==> config.mk <==
export PLATFORM = ihp-sg13g2
export DESIGN_NAME = instr_exec_ctrl
export DESIGN_NICKNAME = d
export VERILOG_FILES = /design/src/rtl/instr_exec_ctrl_pkg.sv /design/src/rtl/instr_exec_ctrl_mul.sv /design/src/rtl/instr_exec_ctrl.sv
export SDC_FILE = /design/constraint.sdc
export NUM_CORES = 1
export LEC_CHECK = 0
export BUFFER_PORTS_ARGS = -buffer_cell sg13g2_buf_4
export CAP_MARGIN = 20
export CORE_UTILIZATION = 45
export DETAILED_ROUTE_END_ITERATION = 6
export PLACE_DENSITY_LB_ADDON = 0.08
export SLEW_MARGIN = 20
export SYNTH_ARGS = -nofsm -noshare
export SYNTH_HDL_FRONTEND = slang
export SYNTH_SLANG_ARGS = --single-unit
export TNS_END_PERCENT = 10
==> constraint.sdc <==
create_clock -name clk -period 9.01 [get_ports clk]
set_input_delay 0.901 -clock clk [delete_from_list [all_inputs] [get_ports clk]]
set_output_delay 0.901 -clock clk [all_outputs]
set_load 0.03 [all_outputs]
==> src/rtl/instr_exec_ctrl_pkg.sv <==
// instr_exec_ctrl_pkg: opcode constants, FSM state encoding and IR field positions
// shared by instr_exec_ctrl and its testbench-visible sub-blocks.
package instr_exec_ctrl_pkg;

   localparam logic [3:0] OP_NOP  = 4'd0;
   localparam logic [3:0] OP_ADD  = 4'd1;
   localparam logic [3:0] OP_SUB  = 4'd2;
   localparam logic [3:0] OP_AND  = 4'd3;
   localparam logic [3:0] OP_OR   = 4'd4;
   localparam logic [3:0] OP_XOR  = 4'd5;
   localparam logic [3:0] OP_ADDI = 4'd6;
   localparam logic [3:0] OP_LI   = 4'd7;
   localparam logic [3:0] OP_SLL  = 4'd8;
   localparam logic [3:0] OP_SRL  = 4'd9;
   localparam logic [3:0] OP_MUL  = 4'd10;

   localparam logic [2:0] S_IDLE = 3'd0;
   localparam logic [2:0] S_READ = 3'd1;
   localparam logic [2:0] S_EXEC = 3'd2;
   localparam logic [2:0] S_WB   = 3'd3;
   localparam logic [2:0] S_DONE = 3'd4;

   localparam int OP_HI  = 31;
   localparam int OP_LO  = 28;
   localparam int RD_HI  = 27;
   localparam int RD_LO  = 24;
   localparam int RS_HI  = 23;
   localparam int RS_LO  = 20;
   localparam int RT_HI  = 19;
   localparam int RT_LO  = 16;
   localparam int IMM_HI = 15;
   localparam int IMM_LO = 0;

   function automatic logic op_legal(input logic [3:0] op);
      return op <= OP_MUL;
   endfunction

endpackage

==> src/rtl/instr_exec_ctrl_mul.sv <==
// shift_add_mul: iterative 16x16 multiplier keeping the low 16 product bits.
//   clk, rst      clock, async active-high reset
//   start         load a/b and clear the accumulator
//   a, b          multiplicand, multiplier
//   busy          iterating (16 cycles after start)
//   done          high during the last iteration cycle (counter at 15)
//   product       accumulator; final once busy drops
module shift_add_mul (
   input  logic        clk,
   input  logic        rst,
   input  logic        start,
   input  logic [15:0] a,
   input  logic [15:0] b,
   output logic        busy,
   output logic        done,
   output logic [15:0] product
);

   logic [15:0] mcand_q, mcand_d, mplier_q, mplier_d, acc_q, acc_d;
   logic [3:0]  cnt_q, cnt_d;
   logic        busy_q, busy_d;

   always_comb begin
      mcand_d  = mcand_q;
      mplier_d = mplier_q;
      acc_d    = acc_q;
      cnt_d    = cnt_q;
      busy_d   = busy_q;
      if (start) begin
         mcand_d  = a;
         mplier_d = b;
         acc_d    = '0;
         cnt_d    = '0;
         busy_d   = 1'b1;
      end else if (busy_q) begin
         // one multiplier bit per cycle, LSB first; counter wrap 15->0 ends the run
         acc_d    = acc_q + (mplier_q[0] ? mcand_q : 16'h0);
         mcand_d  = mcand_q << 1;
         mplier_d = mplier_q >> 1;
         cnt_d    = cnt_q + 4'd1;
         busy_d   = cnt_q != 4'hF;
      end
   end

   always_ff @(posedge clk or posedge rst) begin
      if (rst) begin
         mcand_q  <= '0;
         mplier_q <= '0;
         acc_q    <= '0;
         cnt_q    <= '0;
         busy_q   <= 1'b0;
      end else begin
         mcand_q  <= mcand_d;
         mplier_q <= mplier_d;
         acc_q    <= acc_d;
         cnt_q    <= cnt_d;
         busy_q   <= busy_d;
      end
   end

   assign busy    = busy_q;
   assign done    = busy_q && cnt_q == 4'hF;
   assign product = acc_q;

endmodule

==> src/rtl/instr_exec_ctrl.sv <==
// instr_exec_ctrl: serial single-instruction executor with a 16x16 register bank.
//   clk, rst            clock, async active-high reset
//   value               shared load bus for the instruction register
//   ld_ir_hi, ld_ir_lo  load IR[31:16] / IR[15:0] (IDLE only)
//   start               execute the held IR (IDLE only)
//   busy, done          not-IDLE, one-cycle completion pulse
//   illegal             last started opcode was illegal
//   zero, carry         ALU flags
//   display             last written-back value
module instr_exec_ctrl
   import instr_exec_ctrl_pkg::*;
(
   input  logic        clk,
   input  logic        rst,
   input  logic [15:0] value,
   input  logic        ld_ir_hi,
   input  logic        ld_ir_lo,
   input  logic        start,
   output logic        busy,
   output logic        done,
   output logic        illegal,
   output logic        zero,
   output logic        carry,
   output logic [15:0] display
);

   logic [2:0]  state_q, state_d;
   logic [31:0] ir_q, ir_d, xir_q, xir_d;
   logic [15:0] a_q, a_d, b_q, b_d, display_q, display_d;
   logic        illegal_q, illegal_d, zero_q, zero_d, carry_q, carry_d;
   logic [15:0] regs_q [16];
   logic [15:0] regs_d [16];
   logic [3:0]  op, rd, rs, rt;
   logic [15:0] imm;
   logic [16:0] alu;
   logic        mul_start, mul_busy, mul_done;
   logic [15:0] mul_product;

   // xir holds the instruction being executed so IDLE loads issued with start
   // land in IR without disturbing the launched instruction
   assign op  = xir_q[OP_HI:OP_LO];
   assign rd  = xir_q[RD_HI:RD_LO];
   assign rs  = xir_q[RS_HI:RS_LO];
   assign rt  = xir_q[RT_HI:RT_LO];
   assign imm = xir_q[IMM_HI:IMM_LO];

   assign mul_start = state_q == S_READ && op == OP_MUL;

   shift_add_mul u_mul (
      .clk     (clk),
      .rst     (rst),
      .start   (mul_start),
      .a       (regs_q[rs]),
      .b       (regs_q[rt]),
      .busy    (mul_busy),
      .done    (mul_done),
      .product (mul_product)
   );

   // bit 16 is the ADD/ADDI carry and, for SUB, the borrow (set iff a < b)
   always_comb begin
      alu = '0;
      case (op)
         OP_ADD:  alu = {1'b0, a_q} + {1'b0, b_q};
         OP_SUB:  alu = {1'b0, a_q} - {1'b0, b_q};
         OP_AND:  alu = {1'b0, a_q & b_q};
         OP_OR:   alu = {1'b0, a_q | b_q};
         OP_XOR:  alu = {1'b0, a_q ^ b_q};
         OP_ADDI: alu = {1'b0, a_q} + {1'b0, imm};
         OP_LI:   alu = {1'b0, imm};
         OP_SLL:  alu = {1'b0, a_q << imm[3:0]};
         OP_SRL:  alu = {1'b0, a_q >> imm[3:0]};
         OP_MUL:  alu = {1'b0, mul_product};
         default: alu = '0;
      endcase
   end

   always_comb begin
      state_d   = state_q;
      ir_d      = ir_q;
      xir_d     = xir_q;
      a_d       = a_q;
      b_d       = b_q;
      illegal_d = illegal_q;
      zero_d    = zero_q;
      carry_d   = carry_q;
      display_d = display_q;
      regs_d    = regs_q;
      case (state_q)
         S_IDLE: begin
            ir_d = {ld_ir_hi ? value : ir_q[31:16], ld_ir_lo ? value : ir_q[15:0]};
            if (start) begin
               xir_d     = ir_q;
               illegal_d = 1'b0;
               state_d   = S_READ;
            end
         end
         S_READ: begin
            a_d       = regs_q[rs];
            b_d       = regs_q[rt];
            illegal_d = !op_legal(op);
            state_d   = op_legal(op) ? S_EXEC : S_DONE;
         end
         S_EXEC: begin
            // an idle multiplier here can only mean it was never launched; leave rather than hang
            if (op != OP_MUL || mul_done || !mul_busy) state_d = S_WB;
         end
         S_WB: begin
            if (op != OP_NOP) begin
               if (rd != 4'd0) regs_d[rd] = alu[15:0];
               display_d = alu[15:0];
            end
            if (op != OP_NOP && op != OP_LI) begin
               zero_d  = alu[15:0] == 16'h0;
               carry_d = alu[16];
            end
            state_d = S_DONE;
         end
         S_DONE:  state_d = S_IDLE;
         default: state_d = S_IDLE;
      endcase
   end

   always_ff @(posedge clk or posedge rst) begin
      if (rst) begin
         state_q   <= S_IDLE;
         ir_q      <= '0;
         xir_q     <= '0;
         a_q       <= '0;
         b_q       <= '0;
         illegal_q <= 1'b0;
         zero_q    <= 1'b0;
         carry_q   <= 1'b0;
         display_q <= '0;
         for (int i = 0; i < 16; i++) regs_q[i] <= '0;
      end else begin
         state_q   <= state_d;
         ir_q      <= ir_d;
         xir_q     <= xir_d;
         a_q       <= a_d;
         b_q       <= b_d;
         illegal_q <= illegal_d;
         zero_q    <= zero_d;
         carry_q   <= carry_d;
         display_q <= display_d;
         regs_q    <= regs_d;
      end
   end

   assign busy    = state_q != S_IDLE;
   assign done    = state_q == S_DONE;
   assign illegal = illegal_q;
   assign zero    = zero_q;
   assign carry   = carry_q;
   assign display = display_q;

endmodule

# Yosys cells after proc, flatten, opt, wreduce, memory -nomap -nowiden

Cells that the tools add are included.

Bits in registers: 427
Logic and storage cells: 119
Output and inout bits: 21

Reduce and logical (&&, ||, !) cells: 23
Equal/unequal tests: 20
Bitwise operators: 6
Add/sub/neg operators: 5
Muxes and demuxes: 27
Magnitude comparators: 5
Shift operators: 2

Operator list:

| operator                                                              | number |
|---|---|
| 256-bit bitwise mux                                                   | 1 |
| 16-bit 2-to-1 mux                                                     | 12 |
| 17-bit one-hot mux with 10 select lines                               | 1 |
| 16-bit binary-select mux with 4-bit select                            | 2 |
| 16-bit demux with 4-bit select                                        | 1 |
| 16-bit by 16-bit adder with 17-bit output                             | 2 |
| 16-bit by 16-bit subtractor with 17-bit output                        | 1 |
| 16-bit adder                                                          | 1 |
| 16-bit AND                                                            | 1 |
| 4-bit by 3-bit equality test with 1-bit output, second input constant | 4 |
| 4-bit equality test, second input constant                            | 4 |
| 16-bit zero test                                                      | 1 |
| 16-bit bitwise OR                                                     | 1 |
| 16-bit by 4-bit << shifter with 16-bit output                         | 1 |
| 16-bit by 4-bit right shift with 16-bit output                        | 1 |
| 16-bit bitwise XOR                                                    | 1 |
| 5-bit greater-or-equal comparator, second input constant              | 3 |
| 4-bit inverter with 5-bit output                                      | 3 |
| 2-bit AND reduction                                                   | 7 |
| 3-bit one-hot mux with 4 select lines                                 | 1 |
| 3-bit 2-to-1 mux                                                      | 3 |
| 4-bit by 2-bit equality test with 1-bit output, second input constant | 2 |
| 4-bit 2-to-1 mux                                                      | 2 |
| 4-bit inequality test, second input constant                          | 2 |
| 19 further kinds                                                      | 30 |

# Logic depth before layout (Yosys ltp)

Gate-level depths: netlist of the first run.

Depth in word-level cells: 6
Depth in mapped cells: 22

# Modules after synthesis

Synthesis of the first run repeated with hierarchy kept, for this count alone.

Cells, all modules: 2,500
Area total of the unflattened synthesis: 44,232.0 µm²

Modules (own cells, without submodules):

| module          | cells an instance | instances | area each (µm²) | seq. area each (µm²) |
|---|---|---|---|---|
| instr_exec_ctrl | 2,090             | 1         | 38,349.9        | 17,538.0 |
| shift_add_mul   | 410               | 1         | 5,882.1         | 2,596.4 |

# Worst setup path after synthesis of the first run

No wires, ideal clock.

Path kind: register -> register
Start: reg xir_q[29]
End: reg regs_q[111] (netlist bit)
Setup slack: 6,482 ps
Arrival time: 2,401 ps
Cell stages (with the launch flop): 22
Cell sequence: dfrbpq_1 -> buf_8 -> nor2b_1 -> buf_4 -> nand4_1 -> buf_2 -> nand4_1 -> nand4_1 -> a21o_1 -> a21o_1 -> buf_8 -> nor2_1 -> nor4_1 -> or3_1 -> buf_8 -> o21ai_1 -> nand4_1 -> xnor2_1 -> a221oi_1 -> buf_8 -> buf_16 -> a21oi_2

Cells in the longest elaborated chain, start to end: 3
Elaborated cells between the ends (all ways): 14
Those cells by class: 10 x eq/ne; 2 x mux; 2 x reduce/logical

Ends and longest elaborated chain:

| item                                        | RTL line               | text |
|---|---|---|
| start: declaration                          | instr_exec_ctrl.sv:28  | `logic [31:0] ir_q, ir_d, xir_q, xir_d;` |
| start signal: assignment                    | instr_exec_ctrl.sv:139 | `xir_q <= xir_d;` |
| 4-bit equality test (tied with other cells) | instr_exec_ctrl.sv:63  | `case (op)` |
| 17-bit one-hot mux with 10 select lines     | instr_exec_ctrl.sv:63  |  |
| 256-bit bitwise mux                         | instr_exec_ctrl.sv:110 | `if (rd != 4'd0) regs_d[rd] = alu[15:0];` |
| end signal: assignment                      | instr_exec_ctrl.sv:146 | `regs_q <= regs_d;` |
| end: declaration                            | instr_exec_ctrl.sv:31  | `logic [15:0] regs_q [16];` |

Several ways; a longest one is shown, not always the timed one.
A chain may end at the register's enable or synchronous reset.

# Worst setup path in the final report of the first run

Start: reg xir_q[29]
End: reg regs_q[239] (netlist bit)

Same word-level chain as after synthesis.

==> results_dict.tcl, run 1 <==
set metrics [dict create \
    status "finished clean" \
    yosys.area_share.xor_xnor_pct 1.78 \
    cts_buffers 61 \
    fin_hold_ws_ps 285 \
    rows 83 \
    crit_path_frequent_cell "buf_1" \
    n_fill_cell 5647 \
    final_cell_mix "dfrbpq_1 (411), nor2_1 (331), buf_1 (327)" \
    grt_pass1_wl_microns 155000 \
    drcViolationCount 0 \
    crit_path_top_delay_cell "a221oi_1" \
    die_y_microns 351 \
    r2r_slack_ps 5270 \
    hold_viol_final 0 \
    postSynthCellCount 2454 \
    grt_util_metal3_pct 18.0 \
    critPathKind "reg2reg" \
    synth-seq-cells 411 \
    worstHoldPathType "reg2reg" \
    cts-root-buf "buf_16" \
    nets 2600 \
    worst_pin_slew_ps 1030 \
    synthSimpleGateAreaFrac_pct 13.7 \
    grt_start_max_net_pins 9 \
    synthDistinctLibCells 43 \
    period_minus_slack_ps 3740 \
    overflow 0 \
    crit_arrival_ps 3910 \
    drt-total-wl_microns 105000 \
    place_inst 2516 \
    io_pins 42 \
    final_antenna_net_count 0 \
    fin_cells 2582 \
    final_common_cell "dfrbpq_1" \
    wire_per_inst_microns 40.8 \
    synth_comb_area_leader "multiplexers" \
    clockBufferDepth 3 \
    synth_flop_cell "dfrbpq_1" \
    port_buffers 41 \
    die-area_sq_um 123000 \
    clkSinkCount 411 \
    final.setup.tns_ps 0 \
    wl_metal2_microns 54500 \
    rsz0062_at_grt "no" \
    postCtsSetupBuffers 0 \
    wl_metal4_microns 3180 \
    ys_seq_area_share_pct 44.9 \
    grt_util_metal4_pct 0.133 \
    path_cells "nand2b_1 > buf_1 > buf_1 > o21ai_1 > a21o_1 > nand4_1 > a21o_1 > o21ai_1 > nand4_1 > nor4_1 > or3_1 > o21ai_1 > nand4_1 > xnor2_1 > a221oi_1 > buf_1 > buf_1 > a21oi_1" \
    setup_viol 0 \
    gr-usage-all-layers_pct 11.1 \
    diodes 0 \
    start_kind "register" \
    hpwl_microns 82800 \
    yosysWarningCount 1 \
    cts.htree.levels 3 \
    ctsResizeCount 0 \
    max_stage_delay_ps 340 \
    fmax_mhz 267 \
    cellLeakagePower_nw 3480 \
    syn-num-nets 2475 \
    core_area_sq_um 98900 \
    viasPerCell 7.44 \
    clkSlewWorstSetupHoldPaths_ps 30 \
    mappedNetlistArea_sq_um 44800 \
    drtIter0Drc 1315 \
    crit_path_end_kind "register" \
    busiest_layer "Metal2" \
    metal2_usage_pct 26.9 \
    synthMuxAreaShare_pct 20.1 \
    initial_core_util_pct 45.3 \
    skew_ps 10.8 \
    clk_latency_ps 300 \
    cts_tree "built" \
    cap_violations 0 \
    path_max_fanout 8 \
    tapCellCount 0 \
    gp_congestion 0.506 \
    antenna_found_initial 1 \
    area_delta_synth_final_pct 6.28 \
    syn_area_per_cell_sq_um 18.3 \
    peakVddDrop_mv 4.39 \
    layout-drive-gt1-share_pct 5.38 \
    min_period_over_period_pct 41.5 \
    via_count 19200 \
    grt_pass1_vias 19500 \
    slew_viol_final 0 \
    wl_metal3_microns 47700 \
    power_density_nw_per_um2 197 \
    cp.required_ps 9170 \
    dr.pass1.iters 4 \
    drv_fanout 0 \
    utilization_pct 48.2 \
    hold_buffers 0 \
    synth_compound_area_share_pct 11.6 \
    slew_headroom_pct 59.1 \
    die_x_microns 351 \
]
report_power, final:
part	internal, mW	switching, mW
Clock	1.06	0.562
Sequential	3.55	0.484
Combinational	1.75	1.99
Total	6.36	3.03
logic make-up after synthesis:
group	count (synthesis)
compound gates	533
flops	411
simple gates	733
mux	348
buf+inv	374
xor+xnor	55
Yosys cell counts (all sizes together), types with 27 or more instances:
cell	number	area share, %
dfrbpq	411	45
nand3	33	0.67
nor3	40	0.84
mux2	213	8.6
a221oi	27	0.87
nand2	119	1.9
buf	305	7.0
inv	68	0.83
nor2	332	5.4
xnor2	39	1.3
o21ai	119	2.4
a21oi	306	6.3
mux4	135	11
nor2b	59	1.2
a22oi	67	1.6
layer usage:
metal / share of wire, % / vias up
Metal5: 0.048 / -
Metal4: 3.0 / 9
Metal3: 45 / 475
Metal2: 52 / 9343
Metal1: - / 9382
through the flow:
step / cell area (sq um) / power, mW / worst slack (ps)
after floorplan: 44800 / 6.85 / 989
after global placement: 44700 / 7.73 / 5480
after detailed placement: 44700 / 7.76 / 5360
after CTS: 47700 / 9.39 / 5350
after global routing: 47700 / 9.85 / 4900
final: 47700 / 9.40 / 5270
flip-flops by register name (all words and copies together), names as in the netlist:
| name | cells |
|---|---|
| ir_q | 32 |
| regs_q | 240 |
| u_mul.cnt_q | 4 |
| zero | 1 |
| u_mul.mplier_q | 16 |
| state_q | 3 |
| b_q | 16 |
| u_mul.busy | 1 |
| u_mul.product | 16 |
| a_q | 16 |
| u_mul.mcand_q | 16 |
| display | 16 |
| illegal | 1 |
| carry | 1 |
| xir_q | 32 |
worst max-delay path, delay by kind of cell (launching register included):
family                    cells  cell delay (ps)
and+or+nand+nor               6             1170
AOI/OAI and AO/OA             7             1170
buffers and inverters         4              940
DFF                           1              250
xor gates and xnor gates      1               80
final timing paths:
kind	cells after the start	to	from
min in group asynchronous	2	xir_q[27]	rst
setup / recovery	18	regs_q[239]	xir_q[29]
setup reg to reg	18	regs_q[239]	xir_q[29]
hold reg to reg	2	illegal	illegal
hold / removal	2	illegal	illegal
max in group asynchronous	9	u_mul.product[4]	rst
final cells by class:
cell class	count	area, sq um	share of cell area, %
Multi-Input combinational cell	1669	21200	44.5
Inverter	68	374	0.784
Timing Repair Buffer	368	2970	6.23
Clock buffer	66	2990	6.28
Sequential cell	411	20100	42.2
(Power assumes the default switching activity.)
==> inputs of run 2 (changes only) <==
- clock period: 9.01 -> 3.6 ns (I/O delays scaled with it)
==> results_dict.tcl, run 2 (same netlist as run 1, synthesis figures left out) <==
set metrics [dict create \
    die-area_sq_um 123000 \
    io_pins 42 \
    antenna_found_initial 0 \
    gp_congestion 0.494 \
    utilization_pct 48.4 \
    overflow 0 \
    critPathKind "reg2reg" \
    crit_path_end_kind "register" \
    power_mw 23.4 \
    n_fill_cell 5547 \
    placed_cell_area_sq_um 44900 \
    fin_area_sq_um 47900 \
    slew_viol_final 0 \
    die_x_microns 351 \
    rr_endpoint "regs_q[143]" \
    final_cell_mix "dfrbpq_1 (411), nor2_1 (331), buf_1 (315)" \
    clkSlewWorstSetupHoldPaths_ps 30 \
    multi_input_area_sq_um 21200 \
    whs_endpoint "ir_q[11]" \
    final_antenna_net_count 0 \
    slew_headroom_pct 66.8 \
    ctsResizeCount 0 \
    rows 83 \
    peakVddDrop_mv 7.04 \
    worstHoldStart "value[11]" \
    hold_buffers 0 \
    final_common_cell "dfrbpq_1" \
    final.setup.tns_ps 0 \
    hold_depth 2 \
    clockBufferDepth 3 \
    dr.pass1.iters 5 \
    largest_reg_flops 240 \
    layout-drive-gt1-share_pct 6.54 \
    gr-usage-all-layers_pct 11.0 \
    wire_per_inst_microns 40.3 \
    start_kind "register" \
    skew_ps 10.7 \
    cellLeakagePower_nw 3480 \
    clkSinkCount 411 \
    core_area_sq_um 98900 \
    area_delta_synth_final_pct 6.81 \
    fin_cells 2603 \
    grt_pass1_vias 19500 \
    crit_arrival_ps 3340 \
    power_density_nw_per_um2 490 \
    cts_buffers 61 \
    min_period_over_period_pct 88.8 \
    drt-total-wl_microns 105000 \
    drcViolationCount 0 \
    grt_start_max_net_pins 9 \
    tapCellCount 0 \
    port_buffers 41 \
    rsz0062_at_grt "no" \
    fmax_mhz 313 \
    hpwl_microns 82400 \
    largest_register "regs_q" \
    drtIter0Drc 1301 \
    clk_latency_ps 300 \
    r2r-start "xir_q[31]" \
    status "finished clean" \
    path_max_fanout 8 \
    die_y_microns 351 \
    viasPerCell 7.32 \
    cts_tree "built" \
    place_inst 2534 \
    initial_core_util_pct 45.3 \
    worstHoldPathType "in2reg" \
    reg_top3 "regs_q: 240 flops, ir_q: 32 flops, xir_q: 32 flops" \
    cts-root-buf "buf_16" \
    cp.required_ps 3740 \
    nets 2618 \
    period_minus_slack_ps 3200 \
    cap_violations 0 \
    hold_viol_final 0 \
    regArea_sq_um 20100 \
    worst_pin_slew_ps 832 \
    setup_viol 0 \
    postCtsSetupBuffers 0 \
    cts.htree.levels 3 \
    reg2reg_depth 16 \
    r2r_slack_ps 400 \
    drv_fanout 0 \
    grt_pass1_wl_microns 155000 \
    via_count 19100 \
]
[run 2: cell types whose count changed in the layout (fill, tap and decap cells not counted), sizes merged]
cell / previous run / this run
antennanp: 0 / 3
buf: 434 / 452
[run 2: per-layer routing]
layer	up-vias	GRT usage, %	wire length [microns]
Metal5	-	0	27
Metal4	2	0.250	3470
Metal3	456	18.0	47800
Metal2	9183	26.6	53600
Metal1	9410	-	-
[run 2: worst max-delay path by stage]
| stage | startpoint | end | slack, ps |
|---|---|---|---|
| floorplan | xir_q[29] | regs_q[127] | 1070 |
| global placement | xir_q[31] | regs_q[143] | 510 |
| detailed placement | xir_q[31] | regs_q[143] | 430 |
| CTS | xir_q[31] | regs_q[63] | 390 |
| global route | xir_q[31] | regs_q[143] | 120 |
| finish | xir_q[31] | regs_q[143] | 400 |
[run 2: layout make-up]
type / count / share of cell area [%]
clock buffers: 66 / 6.25
inverters: 68 / 0.792
flip-flops and latches: 411 / 42.0
diodes: 3 / 0.0341
multi-input cells: 1669 / 44.2
repair buffers: 386 / 6.65
[run 2: power breakdown]
group	internal [mW]	switching [mW]
clock	2.66	1.42
sequential	8.88	1.28
combinational	4.42	4.79
total	16.0	7.49
[run 2: critical path, stage by stage (launching register included)]
cell      delay (ps)
dfrbpq_1         300
buf_1            200
buf_1            190
or4_2            150
a21o_1           130
nand4_1          160
a21o_1           180
o21ai_1          100
nand4_1          210
nor4_1           170
or3_1            220
o21ai_1          130
nand4_1           90
xnor2_1           80
a221oi_1         390
buf_1            240
a21oi_2           80
[run 2: per-stage QoR]
stage / hold WS [ps] / setup WS, ps
floorplan: 276 / 1070
global placement: 289 / 510
detailed placement: 294 / 432
CTS: 189 / 393
global route: 195 / 123
finish: 264 / 403
==> inputs of run 3 (changes only) <==
- CORE_UTILIZATION: 45 -> 55
==> results_dict.tcl, run 3 (same netlist as run 1, synthesis figures left out) <==
set metrics [dict create \
    worstHoldPathType "in2reg" \
    via_count 19500 \
    die_y_microns 321 \
    rr_endpoint "regs_q[175]" \
    r2r-start "xir_q[29]" \
    rows 75 \
    drtIter0Drc 1467 \
    final_cell_mix "dfrbpq_1 (411), buf_1 (334), nor2_1 (331)" \
    switching_share_pct 32.0 \
    grt_util_metal4_pct 0.584 \
    r2r_slack_ps 290 \
    dr.pass1.iters 5 \
    diodes 0 \
    utilization_pct 59.2 \
    rsz0062_at_grt "no" \
    reg_top3 "regs_q: 240 flops, ir_q: 32 flops, xir_q: 32 flops" \
    worst_pin_slew_ps 1100 \
    grt_start_max_net_pins 9 \
    cts-root-buf "buf_16" \
    path_max_fanout 8 \
    nets 2621 \
    hpwl_microns 79800 \
    cts.htree.levels 3 \
    grt_util_metal3_pct 20.3 \
    power_density_nw_per_um2 490 \
    start_kind "register" \
    clockBufferDepth 3 \
    drcViolationCount 0 \
    critPathKind "reg2reg" \
    pwr-share-seq_pct 43.2 \
    io_pins 42 \
    die_x_microns 321 \
    peakVddDrop_mv 6.13 \
    tapCellCount 0 \
    gr-usage-all-layers_pct 12.8 \
    wire_per_inst_microns 39.0 \
    cts_buffers 61 \
    hold_depth 2 \
    clkSinkCount 411 \
    busiest_layer "Metal2" \
    fmax_mhz 303 \
    die-area_sq_um 103000 \
    slew_viol_final 0 \
    worstHoldStart "value[2]" \
    largest_register "regs_q" \
    reg2reg_depth 17 \
    status "finished clean" \
    gp_congestion 0.533 \
    port_buffers 41 \
    final.setup.tns_ps 0 \
    power.switching_mw 7.51 \
    grt_pass1_vias 19500 \
    drv_fanout 0 \
    overflow 0 \
    p_int_mw 16.0 \
    hold_buffers 0 \
    final_antenna_net_count 0 \
    whs_endpoint "ir_q[2]" \
    initial_core_util_pct 55.5 \
    antenna_found_initial 1 \
    power.share.clock_pct 17.2 \
    core_area_sq_um 80800 \
    cap_violations 0 \
    cp.required_ps 3750 \
    slew_headroom_pct 56.2 \
    final_common_cell "dfrbpq_1" \
    postCtsSetupBuffers 0 \
    setup_viol 0 \
    hold_viol_final 0 \
    cts_tree "built" \
    min_period_over_period_pct 91.8 \
    grt_pass1_wl_microns 151000 \
    period_minus_slack_ps 3310 \
    area_delta_synth_final_pct 6.70 \
    crit_arrival_ps 3450 \
    skew_ps 14.2 \
    layout-drive-gt1-share_pct 5.92 \
    viasPerCell 7.50 \
    ctsResizeCount 0 \
    largest_reg_flops 240 \
    clkSlewWorstSetupHoldPaths_ps 30 \
    cellLeakagePower_nw 2360 \
    drt-total-wl_microns 101000 \
    crit_path_end_kind "register" \
    metal2_usage_pct 31.3 \
    clk_latency_ps 290 \
    p_comb_share_pct 39.6 \
]
-- run 3: cell count changes in the layout (fill, tap and decap cells not counted), sizes merged --
cell       previous run  this run
buf                 452       455
antennanp             3         0
-- run 3: final cells by class --
cell class / count / area, sq um
fillers: 4095 / 33000
multi-input cells: 1669 / 21200
flip-flops and latches: 411 / 20100
inverters: 68 / 379
clock buffers: 66 / 2990
repair buffers: 389 / 3150
-- run 3: per-layer routing --
layer   routed length, microns  vias to the layer above
Metal1                       -                     9435
Metal2                   50600                     9384
Metal3                   45500                      691
Metal4                    5270                       16
Metal5                      90                        -
-- run 3: worst max-delay path by stage --
stage / from / end / slack, ps / depth (start not counted)
after floorplan: xir_q[29] / regs_q[127] / 1070 / 21
after global placement: xir_q[0] / zero / 500 / 14
after detailed placement: xir_q[29] / regs_q[175] / 440 / 15
after CTS: xir_q[28] / regs_q[175] / 450 / 16
after global routing: xir_q[28] / regs_q[175] / 110 / 16
final: xir_q[29] / regs_q[175] / 290 / 17
-- run 3: critical path: stages (launching register included) --
cell,delay [ps]
dfrbpq_1,230
nand2b_1,250
buf_1,200
nor2_1,120
buf_1,230
a22oi_1,120
nand2_1,90
nor2b_1,150
nand3b_1,130
a21oi_2,110
nor4_1,70
or3_1,240
o21ai_1,120
nand4_1,190
xnor2_1,130
a221oi_1,420
buf_4,270
a21oi_1,80
-- run 3: power by group through the flow --
stage	Combinational (mW)	Sequential, mW	Clock [mW]
global route	9.96	10.3	4.22
floorplan	7.48	9.53	0
detailed placement	9.16	10.2	0
CTS	9.19	10.1	4.06
global placement	9.05	10.1	0
finish	9.29	10.1	4.04
-- run 3: through the flow --
stage | instances | area, sq um | hold WS (ps) | power (mW) | setup slack (ps)
after CTS | 2603 | 47800 | 217 | 23.4 | 449
final | 2603 | 47800 | 266 | 23.5 | 294
after global routing | 2603 | 47800 | 207 | 24.5 | 112
after detailed placement | 2537 | 44900 | 291 | 19.3 | 442
after global placement | 2537 | 44900 | 280 | 19.2 | 505
after floorplan | 2454 | 44800 | 276 | 17.0 | 1070
